`src/rtl/feedback_scorer.sv`:
```
// Mastermind-style scorer: counts exact-position and color-only matches between a latched
// guess and secret, one peg (EXACT) or one peg pair (COLOR) per cycle, with fixed latency.
module feedback_scorer #(
   parameter int NUM_PEGS = 4
) (
   input  logic                    clk,
   input  logic                    resetn,
   input  logic                    start,
   input  logic [3*NUM_PEGS-1:0]   guess,
   input  logic [3*NUM_PEGS-1:0]   secret,
   output logic [2:0]              c_place,
   output logic [2:0]              c_color,
   output logic                    win,
   output logic                    busy,
   output logic                    done
);

   localparam int IW = (NUM_PEGS > 1) ? $clog2(NUM_PEGS) : 1;
   localparam logic [IW-1:0] LAST = IW'(NUM_PEGS - 1);

   typedef enum logic [1:0] {S_IDLE, S_EXACT, S_COLOR, S_DONE} state_t;

   state_t                  r_state;
   state_t                  w_state_next;
   logic [3*NUM_PEGS-1:0]   r_g;
   logic [3*NUM_PEGS-1:0]   r_s;
   logic [IW-1:0]           r_i;
   logic [IW-1:0]           r_j;
   logic [NUM_PEGS-1:0]     r_gused;
   logic [NUM_PEGS-1:0]     r_sused;
   logic [2:0]              r_place;
   logic [2:0]              r_color;

   logic [2:0]              w_g [NUM_PEGS];
   logic [2:0]              w_s [NUM_PEGS];
   logic                    w_exact_hit;
   logic                    w_color_hit;
   logic                    w_last_pair;

   genvar gi;
   generate
      for (gi = 0; gi < NUM_PEGS; gi++) begin : g_unpack
         assign w_g[gi] = r_g[3*gi +: 3];
         assign w_s[gi] = r_s[3*gi +: 3];
      end
   endgenerate

   assign w_exact_hit = (w_g[r_i] == w_s[r_i]);
   assign w_color_hit = !r_gused[r_i] && !r_sused[r_j] && (w_g[r_i] == w_s[r_j]);
   assign w_last_pair = (r_i == LAST) && (r_j == LAST);

   always_ff @(posedge clk) begin
      if (!resetn) begin
         r_state <= S_IDLE;
      end else begin
         r_state <= w_state_next;
      end
   end

   always_comb begin
      w_state_next = r_state;
      busy         = 1'b0;
      done         = 1'b0;
      case (r_state)
         S_IDLE: begin
            if (start) w_state_next = S_EXACT;
         end
         S_EXACT: begin
            busy = 1'b1;
            if (r_i == LAST) w_state_next = S_COLOR;
         end
         S_COLOR: begin
            busy = 1'b1;
            if (w_last_pair) w_state_next = S_DONE;
         end
         S_DONE: begin
            done         = 1'b1;
            w_state_next = S_IDLE;
         end
         default: w_state_next = S_IDLE;
      endcase
   end

   always_ff @(posedge clk) begin
      if (!resetn) begin
         r_g     <= '0;
         r_s     <= '0;
         r_i     <= '0;
         r_j     <= '0;
         r_gused <= '0;
         r_sused <= '0;
         r_place <= '0;
         r_color <= '0;
         c_place <= '0;
         c_color <= '0;
         win     <= 1'b0;
      end else begin
         case (r_state)
            S_IDLE: begin
               if (start) begin
                  r_g     <= guess;
                  r_s     <= secret;
                  r_i     <= '0;
                  r_j     <= '0;
                  r_gused <= '0;
                  r_sused <= '0;
                  r_place <= '0;
                  r_color <= '0;
               end
            end
            S_EXACT: begin
               if (w_exact_hit) begin
                  r_place        <= r_place + 3'd1;
                  r_gused[r_i]   <= 1'b1;
                  r_sused[r_i]   <= 1'b1;
               end
               r_i <= (r_i == LAST) ? '0 : r_i + 1'b1;
            end
            S_COLOR: begin
               if (w_color_hit) begin
                  r_color        <= r_color + 3'd1;
                  r_gused[r_i]   <= 1'b1;
                  r_sused[r_j]   <= 1'b1;
               end
               if (r_j == LAST) begin
                  r_j <= '0;
                  r_i <= (r_i == LAST) ? '0 : r_i + 1'b1;
               end else begin
                  r_j <= r_j + 1'b1;
               end
               // The final pair's hit is folded in here, since r_color only updates on this same edge.
               if (w_last_pair) begin
                  c_place <= r_place;
                  c_color <= r_color + {2'b00, w_color_hit};
                  win     <= (r_place == 3'(NUM_PEGS));
               end
            end
            default: ;
         endcase
      end
   end

endmodule

```
`config.mk`:
```
export PLATFORM = asap7
export DESIGN_NAME = feedback_scorer
export DESIGN_NICKNAME = d
export VERILOG_FILES = /design/src/rtl/feedback_scorer.sv
export SDC_FILE = /design/constraint.sdc
export NUM_CORES = 1
export LEC_CHECK = 0
export ABC_AREA = 1
export BUFFER_PORTS_ARGS = -buffer_cell BUFx2_ASAP7_75t_R
export CORE_AREA = 2 2 12.5 15.3
export CORNER = BC
export DETAILED_ROUTE_END_ITERATION = 10
export DIE_AREA = 0 0 14.5 17.3
export HOLD_SLACK_MARGIN = 3.0
export PLACE_DENSITY = 0.62
export SLEW_MARGIN = 40
export SYNTH_ARGS = -nofsm -noshare
export SYNTH_HDL_FRONTEND = slang
export SYNTH_SLANG_ARGS = --single-unit
```
`constraint.sdc`:
```
# times in ps, capacitances in fF
create_clock -name clk -period 650 [get_ports clk]
set_input_delay 32.5 -clock clk [delete_from_list [all_inputs] [get_ports clk]]
set_output_delay 32.5 -clock clk [all_outputs]
set_load 5 [all_outputs]
```
==> results of run 1 <==
logic make-up (layout without fill, tap and decap cells):
| group | count (synthesis) | count (layout) | synth area share [%] |
|---|---|---|---|
| simple gates | 117 | 117 | 25.3 |
| compound gates | 128 | 128 | 29.9 |
| buf+inv | 64 | 102 | 9.32 |
| flops | 51 | 51 | 31.6 |
| xor+xnor | 11 | 11 | 3.87 |
worst register-to-register path, stage by stage (launching register included):
cell	delay (ps)
DFFHQNx1	101
INVx6	32
NOR2x1	18
OAI21x1	10
NAND2x1	22
XNOR2x2	32
NAND2x2	13
OAI21x1	41
AO21x1	33
AOI21x1	10
cell type report:
type | count | share of cell area [%]
multi-input combinational | 256 | 53.2
timing repair buffer | 50 | 7.27
clock buffer | 7 | 1.64
inverter | 45 | 4.15
sequential | 51 | 28.4
tap | 96 | 5.35
cells in the mapped netlist, drive strengths merged:
library cell / instances
OR4: 1
OA211: 16
OA21: 31
DFFHQN: 51
AOI21: 26
NAND3: 10
NOR2: 51
XOR2: 6
OAI21: 25
AOI22: 5
XNOR2: 5
AND2: 11
INV: 45
NAND2: 36
AND3: 8
BUF: 19
AO21: 22
AO221: 2
AOI211: 1
worst min path at each step:
stage,startpoint,to,slack (ps),cells past startpoint
3_3_place_gp,r_place[2],r_place[2],39,1
3_5_place_dp,r_place[2],r_place[2],40,1
2_1_floorplan,r_place[2],r_place[2],38,1
6_report,guess[2],r_g[2],6,2
5_1_grt,guess[2],r_g[2],4,2
4_1_cts,guess[2],r_g[2],5,2
power groups by stage:
stage	clock network [µW]	logic [µW]	registers (µW)
6_report	69.6	120	151
5_1_grt	74.5	126	152
4_1_cts	71.1	121	151
3_5_place_dp	0	119	156
3_3_place_gp	0	118	156
2_1_floorplan	0	120	148
layer usage:
metal  wire length [µm]  part of all wire, %  vias up  global-route usage, %
M4                   34                  4.2       24                   1.17
M6                    0                    0        0                      0
M5                   33                  4.0        0                   1.60
M7                    0                    0        -                      0
M3                  421                   51       73                   8.55
M1                    -                    -     1290                      -
M2                  329                   40     1571                   8.53
sequential cells by signal (all words and copies together) (netlist names), 2 cells and up:
register / cells
r_g: 12
r_s: 12
r_gused: 4
r_sused: 4
c_color: 3
c_place: 3
r_color: 3
r_place: 3
r_i: 2
r_j: 2
r_state: 2
metrics by stage:
stage                     cells  total power, µW
after global routing        505              353
after global placement      484              274
after detailed placement    486              275
after CTS                   505              343
after floorplan             371              268
final                       505              341
repair_timing:
action                                 CTS  global route
hold buffers                            12             0
setup buffers                            0             0
endpoints found under the hold margin   12             0
cells in the final DEF, fill, tap and decap left out, types with 4 or more instances in the layout:
cell	n
AND2x2	10
AND3x1	8
AO21x1	22
AOI21x1	26
AOI22x1	5
BUFx2	47
BUFx4	5
DFFHQNx1	51
INVx1	40
NAND2x1	30
NAND2x2	6
NAND3x1	10
NOR2x1	42
NOR2x2	9
OA211x2	16
OA21x2	31
OAI21x1	25
XNOR2x1	4
XOR2x2	6
==> summary.txt, run 1 <==
Run status
  – Status: finished clean

Global routing
  – Pin count of the biggest net entering global routing: 45
  – Total overflow reported by the global router: 0
  – All-Layer GR Usage: just over 4%
  – Number of global-route vias before repair: around 3000
  – First-pass GRT wire length: approximately 1.4 mm

Layout
  – Ratio of cells with drive above 1 in the final layout: a little over a third
  – Area taken by flip-flops and latches: ~15 µm²
  – Post-layout net count: roughly 440
  – Antenna cells: 0
  – Final Core Density: roughly 39%
  – Combined area of the multi-input logic cells: about 28 µm²
  – Area added between synthesis and finish: 11.1%
  – Layout filler cell count: 685
  – Final standard cell area without fillers: about 52 µm²

Timing
  – Final setup slack of the worst path: ~330 ps
  – Finish-stage setup viols: 0
  – Worst hold slack across all endpoints: 5.54 ps
  – Actual slew at the worst max-slew pin: about 150 ps
  – Final worst-path cycle share: between 40% and 50%
  – Final Skew: ~3.1 ps
  – Peak Freq: just over 3000 MHz
  – Final max-slew violation count: 0
  – Unrepaired setup endpoints after global routing: false
  – Setup total negative slack: 0 ps
  – Crit path time final: 322 ps
  – Worst relative slew slack: a little over half
  – Number of hold violations in the final report: 0

Synth
  – Yosys cell types: 30
  – Cell type with the largest total area after synthesis: DFFHQNx1
  – Syn_area_per_cell: around 0.13 µm²
  – Yosys synthesis warning count: 1
  – Number of flip-flops and latches in the synthesized netlist: 51
  – Synth Net Count: between 300 and 400
  – Largest cells by area after synthesis: DFFHQNx1 (32%), NOR2x1 (7.8%), OA21x2 (6.7%), AOI21x1 (6.4%), OAI21x1 (6.2%)
  – Area of the mapped netlist: between 40 and 50 µm²
  – Area fraction of the dominant cell type after synthesis: approximately a third
  – Synth Instances: ~370
  – Sequential element share of the synthesized area: about a third

Power and ir drop
  – Reported leakage power: ~0.032 µW
  – Clock share of power: 20.4%
  – Combinational cell fraction of total power: around a third
  – P per Cell Area: ~6500 nW/µm²
  – Switching fraction of total power: between 30% and 40%
  – Net switching power: around 120 µW
  – Peak supply drop: around 1800 µV
  – Share of total power in sequential cells: 44.4%
  – Cell internal pwr: 219 µW

Route
  – Number of vias in the routed layout: 2958
  – Wirelength, routed: between 800 and 900 µm
  – Drt pass-1 iters: 3
  – Routed length per placed instance: between 1.5 and 2 µm
  – Antenna-violating nets left: 0
  – Number of design rule violations left after detail routing: 0
  – Violation count after the first detailed-routing iteration: 53
  – Vias/cell: slightly below 6

Die
  – Die Outline Area: ~250 µm²
  – Top-level port count: 36
  – Die X: between 10 and 15 µm
  – Die height: approximately 17 µm
  – Core box area: around 140 µm²
  – Site row count: 48
  – Initial cell density of the core: between 30% and 40%

Hold path
  – Tightest Hold Check Type: in -> reg

Worst setup path
  – Termination of the worst setup path: r_gused[0]
  – Max incr delay on CP: between 100 and 150 ps
  – RR Startpoint: r_i[0]
  – CP required: 682 ps
  – Reg-to-reg slack, setup: approximately 330 ps
  – Worst Path Class, Setup: reg -> reg
  – Depth of the critical timing path with buffers and inverters included: 9
  – Library cell appearing most often on the critical path: OAI21x1
  – Crit path from: r_i[0]
  – Largest delay contributor family on the critical path: flip-flops
  – Critical Path, Cell by Cell: INVx6 > NOR2x1 > OAI21x1 > NAND2x1 > XNOR2x2 > NAND2x2 > OAI21x1 > AO21x1 > AOI21x1
  – Data arrival time of the critical path: roughly 350 ps
  – Maximum fanout encountered on the critical timing path: 16
  – Cell count of the worst reg-to-reg path: 9
  – Startpoint class of the critical path: register
  – R2r endpoint: r_gused[0]
  – Slowest cell on the critical path: DFFHQNx1
  – CP Capture Type: register
  – Bufs and invs on worst path: 1

CTS
  – Insertion delay to the later sink of the worst-skew pair: 44 ps
  – Number of buffers created by CTS: 5
  – Number of H-tree levels: 2
  – Clock transition time at the flip-flop clock pins of the worst setup and hold paths: roughly 22 ps
  – TritonCTS clock tree: done
  – Number of gates resized after cts: 0
  – CTS Root Buffer Type: BUFx4
  – Number of clock sinks seen by CTS: a little over 50
  – Clk buf depth: 2

Run
  – Max-cap viol count: 0

Place
  – Weighted congestion at the end of routability-driven global placement: between 0.5 and 0.6
  – IO buf count: 35
  – Worst setup slack after placement: roughly 330 ps
  – Cell Area, Placed: roughly 51 µm²
  – Post-DP HPWL: approximately 660 µm
No activity file was read; power rests on OpenSTA's default activity.
==> inputs of run 2 (changes only) <==
--- a/config.mk
+++ b/config.mk
@@ -12,7 +12,7 @@
 export DETAILED_ROUTE_END_ITERATION = 10
 export DIE_AREA = 0 0 14.5 17.3
 export HOLD_SLACK_MARGIN = 3.0
-export PLACE_DENSITY = 0.62
+export PLACE_DENSITY = 0.64
 export SLEW_MARGIN = 40
 export SYNTH_ARGS = -nofsm -noshare
 export SYNTH_HDL_FRONTEND = slang
==> constraint.sdc (replaced) <==
# times in ps, capacitances in fF
create_clock -name clk -period 260 [get_ports clk]
set_input_delay 13 -clock clk [delete_from_list [all_inputs] [get_ports clk]]
set_output_delay 13 -clock clk [all_outputs]
set_load 5 [all_outputs]
==> run 2 against run 1 <==
Effect of this change:
- clock skew fell by 0.39 ps
- clock-buffer cell count rose by 1
- global-route usage rose by 0.18 points
- non-clock buffer count rose by 47
- clock power rose by 140%
- flip-flop and latch count did not move
- critical endpoint unchanged
- largest power group unchanged
==> summary.txt, run 2 (synthesis gave the netlist of run 1 again) <==
Run status
  – Status: finished clean

Die
  – Site row count: between 40 and 50
  – Core box area: around 140 µm²
  – Top-level port count: 36
  – Die Outline Area: between 200 and 300 µm²
  – Initial cell density of the core: 34.9%
  – Die X: about 15 µm
  – Die height: about 17 µm

Worst setup path
  – Maximum fanout encountered on the critical timing path: 16
  – Startpoint class of the critical path: register
  – CP required: ~300 ps
  – CP Capture Type: register
  – Worst Path Class, Setup: reg -> reg
  – Data arrival time of the critical path: about 280 ps

Route
  – Antenna-violating nets left: 0
  – Vias/cell: approximately 5.8
  – Number of vias in the routed layout: around 3200
  – Number of design rule violations left after detail routing: 0
  – Routed length per placed instance: approximately 1.5 µm
  – Wirelength, routed: between 800 and 900 µm
  – Drt pass-1 iters: 4
  – Violation count after the first detailed-routing iteration: between 60 and 70

Global routing
  – Total overflow reported by the global router: 0
  – All-Layer GR Usage: under 10%
  – Pin count of the biggest net entering global routing: 45
  – Number of global-route vias before repair: between 3000 and 4000
  – First-pass GRT wire length: between 1 and 1.5 mm

Power and ir drop
  – P per Cell Area: about 15000 nW/µm²
  – Reported leakage power: 0.0346 µW
  – Total power after layout: approximately 860 µW
  – Peak supply drop: between 3000 and 4000 µV

Layout
  – Area taken by flip-flops and latches: around 15 µm²
  – Most frequent cells in the layout: BUFx2 (85), DFFHQNx1 (51), NOR2x1 (42)
  – Antenna cells: 0
  – Area added between synthesis and finish: 18.6%
  – Combined area of the multi-input logic cells: 27.8 µm²
  – Final std cells w/o fill: roughly 550
  – Regs by FF count: r_g: 12 flops, r_s: 12 flops
  – Layout filler cell count: just over 700
  – Post-layout net count: around 480
  – Final Core Density: 41.4%
  – Ratio of cells with drive above 1 in the final layout: 41.6%
  – Most common library cell in the layout ignoring fill and taps: BUFx2

Timing
  – Final Skew: 2.75 ps
  – Number of hold violations in the final report: 0
  – Actual slew at the worst max-slew pin: approximately 130 ps
  – Peak Freq: 4010 MHz
  – Worst relative slew slack: between 60% and 70%
  – Setup total negative slack: 0 ps
  – Final max-slew violation count: 0
  – Final worst-path cycle share: 96.0%
  – Finish-stage setup viols: 0
  – Crit path time final: ~250 ps
  – Unrepaired setup endpoints after global routing: false

CTS
  – Number of buffers created by CTS: 5
  – Clock transition time at the flip-flop clock pins of the worst setup and hold paths: roughly 21 ps
  – Number of gates resized after cts: 0
  – Insertion delay to the later sink of the worst-skew pair: ~44 ps
  – Clk buf depth: 2
  – Post-CTS setup-driven buffer insertion count: 0
  – Number of H-tree levels: 2
  – CTS Root Buffer Type: BUFx4
  – Hold-fix buffers at CTS: 48
  – TritonCTS clock tree: done
  – Number of clock sinks seen by CTS: 51

Place
  – Post-DP HPWL: roughly 670 µm
  – Weighted congestion at the end of routability-driven global placement: about 0.55
  – IO buf count: 35
  – Cell total after placement: roughly 500

Run
  – Max-cap viol count: 0

Hold path
  – Tightest Hold Check Type: in -> reg
-- run 2: cell count changes in the layout (fill, tap and decap cells not counted) --
cell / before / now
BUFx12: 1 / 0
BUFx3: 1 / 11
BUFx4f: 1 / 2
BUFx2: 47 / 85
-- run 2: metrics by stage --
stage	area, µm²	hold WS [ps]	setup slack [ps]
final	55.9	4.85	10.4
after global routing	55.9	3.48	1.31
after CTS	55.8	3.29	11.6
after detailed placement	51.5	30.2	12.9
after global placement	51.5	30.2	15.7
after floorplan	47.1	18.6	34.6
-- run 2: report_power, final --
part / internal (µW) / switching [µW] / leakage [µW]
Combinational: 147 / 183 / 0.0257
Clock: 69.8 / 94.1 / 0.000598
Sequential: 334 / 31.1 / 0.00829
-- run 2: worst max-delay path: stages, from the launching register on --
cell and delay [ps]:
DFFHQNx1 41, BUFx6f 23, INVx6 16, NOR2x1 12, OAI21x1 9, NAND2x1 20
XNOR2x2 31, NAND2x2 12, OAI21x1 9, BUFx3 28, AO21x1 22, AOI21x1 9
-- run 2: layer usage --
layer  up-vias  GRT usage, %  routed length (µm)  part of all wire (%)
M6           0             0                   0                     0
M1        1387             -                   -                     -
M4          25          1.33                  42                   4.9
M2        1693          8.68                 338                    40
M7           -             0                   0                     0
M3          88          8.90                 430                    51
M5           0          1.87                  39                   4.6
-- run 2: final timing paths --
kind / startpoint / end / slack [ps] / cells after the start
max: r_i[0] / r_gused[0] / 10 / 11
min: guess[11] / r_g[11] / 5 / 4
max reg2reg: r_i[0] / r_gused[0] / 10 / 11
min reg2reg: r_place[2] / r_place[2] / 40 / 1
-- run 2: area by class of cell --
type,count,share of cell area (%)
Multi-Input combinational cell,256,49.8
Sequential cell,51,26.6
Timing Repair Buffer,97,13.2
Tap cell,96,5.01
Inverter,45,3.89
Clock buffer,8,1.46
==> inputs of run 3 (changes only) <==
--- a/config.mk
+++ b/config.mk
@@ -7,12 +7,14 @@
 export LEC_CHECK = 0
 export ABC_AREA = 1
 export BUFFER_PORTS_ARGS = -buffer_cell BUFx2_ASAP7_75t_R
-export CORE_AREA = 2 2 12.5 15.3
+export CELL_PAD_IN_SITES_DETAIL_PLACEMENT = 1
+export CELL_PAD_IN_SITES_GLOBAL_PLACEMENT = 1
+export CORE_AREA = 3 3 13.5 16.3
 export CORNER = BC
 export DETAILED_ROUTE_END_ITERATION = 10
-export DIE_AREA = 0 0 14.5 17.3
+export DIE_AREA = 0 0 16.5 19.3
 export HOLD_SLACK_MARGIN = 3.0
-export PLACE_DENSITY = 0.64
+export PLACE_DENSITY = 0.75
 export SLEW_MARGIN = 40
 export SYNTH_ARGS = -nofsm -noshare
 export SYNTH_HDL_FRONTEND = slang
==> run 3 against run 2 <==
Effect of this change:
- register-to-register slack got worse by 2 ps
- clock-buffer cell count down 1
- non-clock buffer count decreased by 2
- critical path depth fell by 1
- die area rose by 27%
- power grew 1.4%
- setup slack got worse by 1.6 ps
- core utilization shrank 0.33 points
- via count rose by 1.3%
- flip-flop and latch count stayed put
- combinational power about the same
- clock skew up 0.84 ps
- critical path type unchanged
- largest cell class unchanged
- highest routed layer unchanged
==> summary.txt, run 3 (synthesis gave the netlist of run 1 again) <==
Layout
  – Antenna cells: 0
  – Final standard cell area without fillers: around 56 µm²
  – Final std cells w/o fill: 550
  – Ratio of cells with drive above 1 in the final layout: about two fifths
  – Final Core Density: 41.0%
  – Layout filler cell count: between 800 and 900
  – Regs by FF count: r_g: 12 flops, r_s: 12 flops
  – Most common library cell in the layout ignoring fill and taps: BUFx2
  – Most frequent cells in the layout: BUFx2 (83), DFFHQNx1 (50), NOR2x1 (42)
  – Area added between synthesis and finish: 18.3%
  – Post-layout net count: 481

CTS
  – Number of buffers created by CTS: 5
  – Number of H-tree levels: 2
  – Insertion delay to the later sink of the worst-skew pair: roughly 45 ps
  – CTS Root Buffer Type: BUFx4
  – Clk buf depth: 2
  – Number of clock sinks seen by CTS: 51
  – Clock transition time at the flip-flop clock pins of the worst setup and hold paths: 23 ps
  – TritonCTS clock tree: done

Place
  – IO buf count: 35
  – Cell total after placement: 495
  – Post-DP HPWL: ~750 µm
  – Weighted congestion at the end of routability-driven global placement: around 0.56
  – Cell Area, Placed: roughly 51 µm²

Timing
  – Worst hold slack across all endpoints: 5.26 ps
  – Setup total negative slack: 0 ps
  – Peak Freq: 3980 MHz
  – Unrepaired setup endpoints after global routing: false
  – Finish-stage setup viols: 0
  – Final worst-path cycle share: between 90% and 100%
  – Number of hold violations in the final report: 0
  – Crit path time final: approximately 250 ps
  – Final Skew: around 3.6 ps
  – Final max-slew violation count: 0
  – Actual slew at the worst max-slew pin: between 100 and 150 ps
  – Worst relative slew slack: about 68%

Worst setup path
  – Data arrival time of the critical path: ~280 ps
  – Worst Path Class, Setup: reg -> reg
  – Cell count of the worst reg-to-reg path: 10
  – CP required: 293 ps
  – Maximum fanout encountered on the critical timing path: 16
  – Startpoint class of the critical path: register
  – CP Capture Type: register
  – Reg-to-reg slack, setup: between 8 and 9 ps

Die
  – Top-level port count: 36
  – Die X: 16.5 µm
  – Core box area: 136 µm²
  – Initial cell density of the core: around a third
  – Site row count: 48
  – Die height: just under 20 µm
  – Die Outline Area: 318 µm²

Global routing
  – First-pass GRT wire length: around 1.6 mm
  – Number of global-route vias before repair: around 3400
  – All-Layer GR Usage: 3.84%
  – Total overflow reported by the global router: 0
  – Pin count of the biggest net entering global routing: 45

Route
  – Number of vias in the routed layout: about 3200
  – Number of design rule violations left after detail routing: 0
  – Routed length per placed instance: 1.78 µm
  – Wirelength, routed: ~980 µm
  – Drt pass-1 iters: 2
  – Vias/cell: 5.88
  – Antenna-violating nets left: 0
  – Violation count after the first detailed-routing iteration: between 50 and 60

Power and ir drop
  – Reported leakage power: 0.0344 µW
  – P per Cell Area: around 16000 nW/µm²
  – Peak supply drop: between 3000 and 4000 µV

Run
  – Max-cap viol count: 0

Hold path
  – Cell depth of the worst hold path: 4
  – Tightest Hold Check Type: in -> reg

Run status
  – Status: finished clean
## run 3: worst paths after layout
path                                 start          to
worst max-delay path                r_i[0]  r_gused[1]
worst min-delay path             secret[7]      r_s[7]
worst max register to register      r_i[0]  r_gused[1]
worst min register to register  r_place[2]  r_place[2]
## run 3: final cells by class
cell class                      instances  area (µm²)  share of cell area, %
Sequential cell                        51        14.9                   26.7
Clock buffer                            7       0.860                   1.54
Inverter                               45        2.17                   3.90
Multi-Input combinational cell        256        27.8                   50.0
Tap cell                               96        2.80                   5.02
Timing Repair Buffer                   95        7.16                   12.9
## run 3: where the power goes
group	leakage [µW]	total, µW	internal (µW)	switching [µW]
sequential	0.00833	368	334	33.4
combinational	0.0254	328	144	184
clock	0.000696	175	81.7	93.7
total	0.0344	871	560	311
## run 3: what timing repair did
item / 4_1_cts / 5_1_grt
setup endpoints to repair: 0 / 1
setup buffers: 0 / 0
hold endpoints to repair: 24 / 0
hold buffers: 48 / 0
resized for setup: 0 / 1
## run 3: critical path, stage by stage (launching register included)
cell and delay, ps:
DFFHQNx1 54, BUFx3 32, NOR2x2 22, AOI22x1 17, NAND2x2 14, NOR2x2 11, NAND2x2 15, OAI21x1 8
BUFx3 28, AO21x1 22, AOI21x1 9
## run 3: metrics by stage
| stage | worst slack, ps | power (µW) |
|---|---|---|
| after floorplan | 34.6 | 671 |
| after global placement | 19.5 | 690 |
| after detailed placement | 15.3 | 694 |
| after CTS | 8.25 | 876 |
| after global routing | 2.99 | 901 |
| final | 8.81 | 871 |
## run 3: metal layers
metal / vias up / wire length, µm / GRT usage, %
M1: 1381 / - / -
M2: 1741 / 362 / 7.39
M3: 89 / 483 / 7.94
M4: 25 / 97 / 2.14
M5: 0 / 35 / 1.19
M6: 0 / 0 / 0
M7: - / 0 / 0
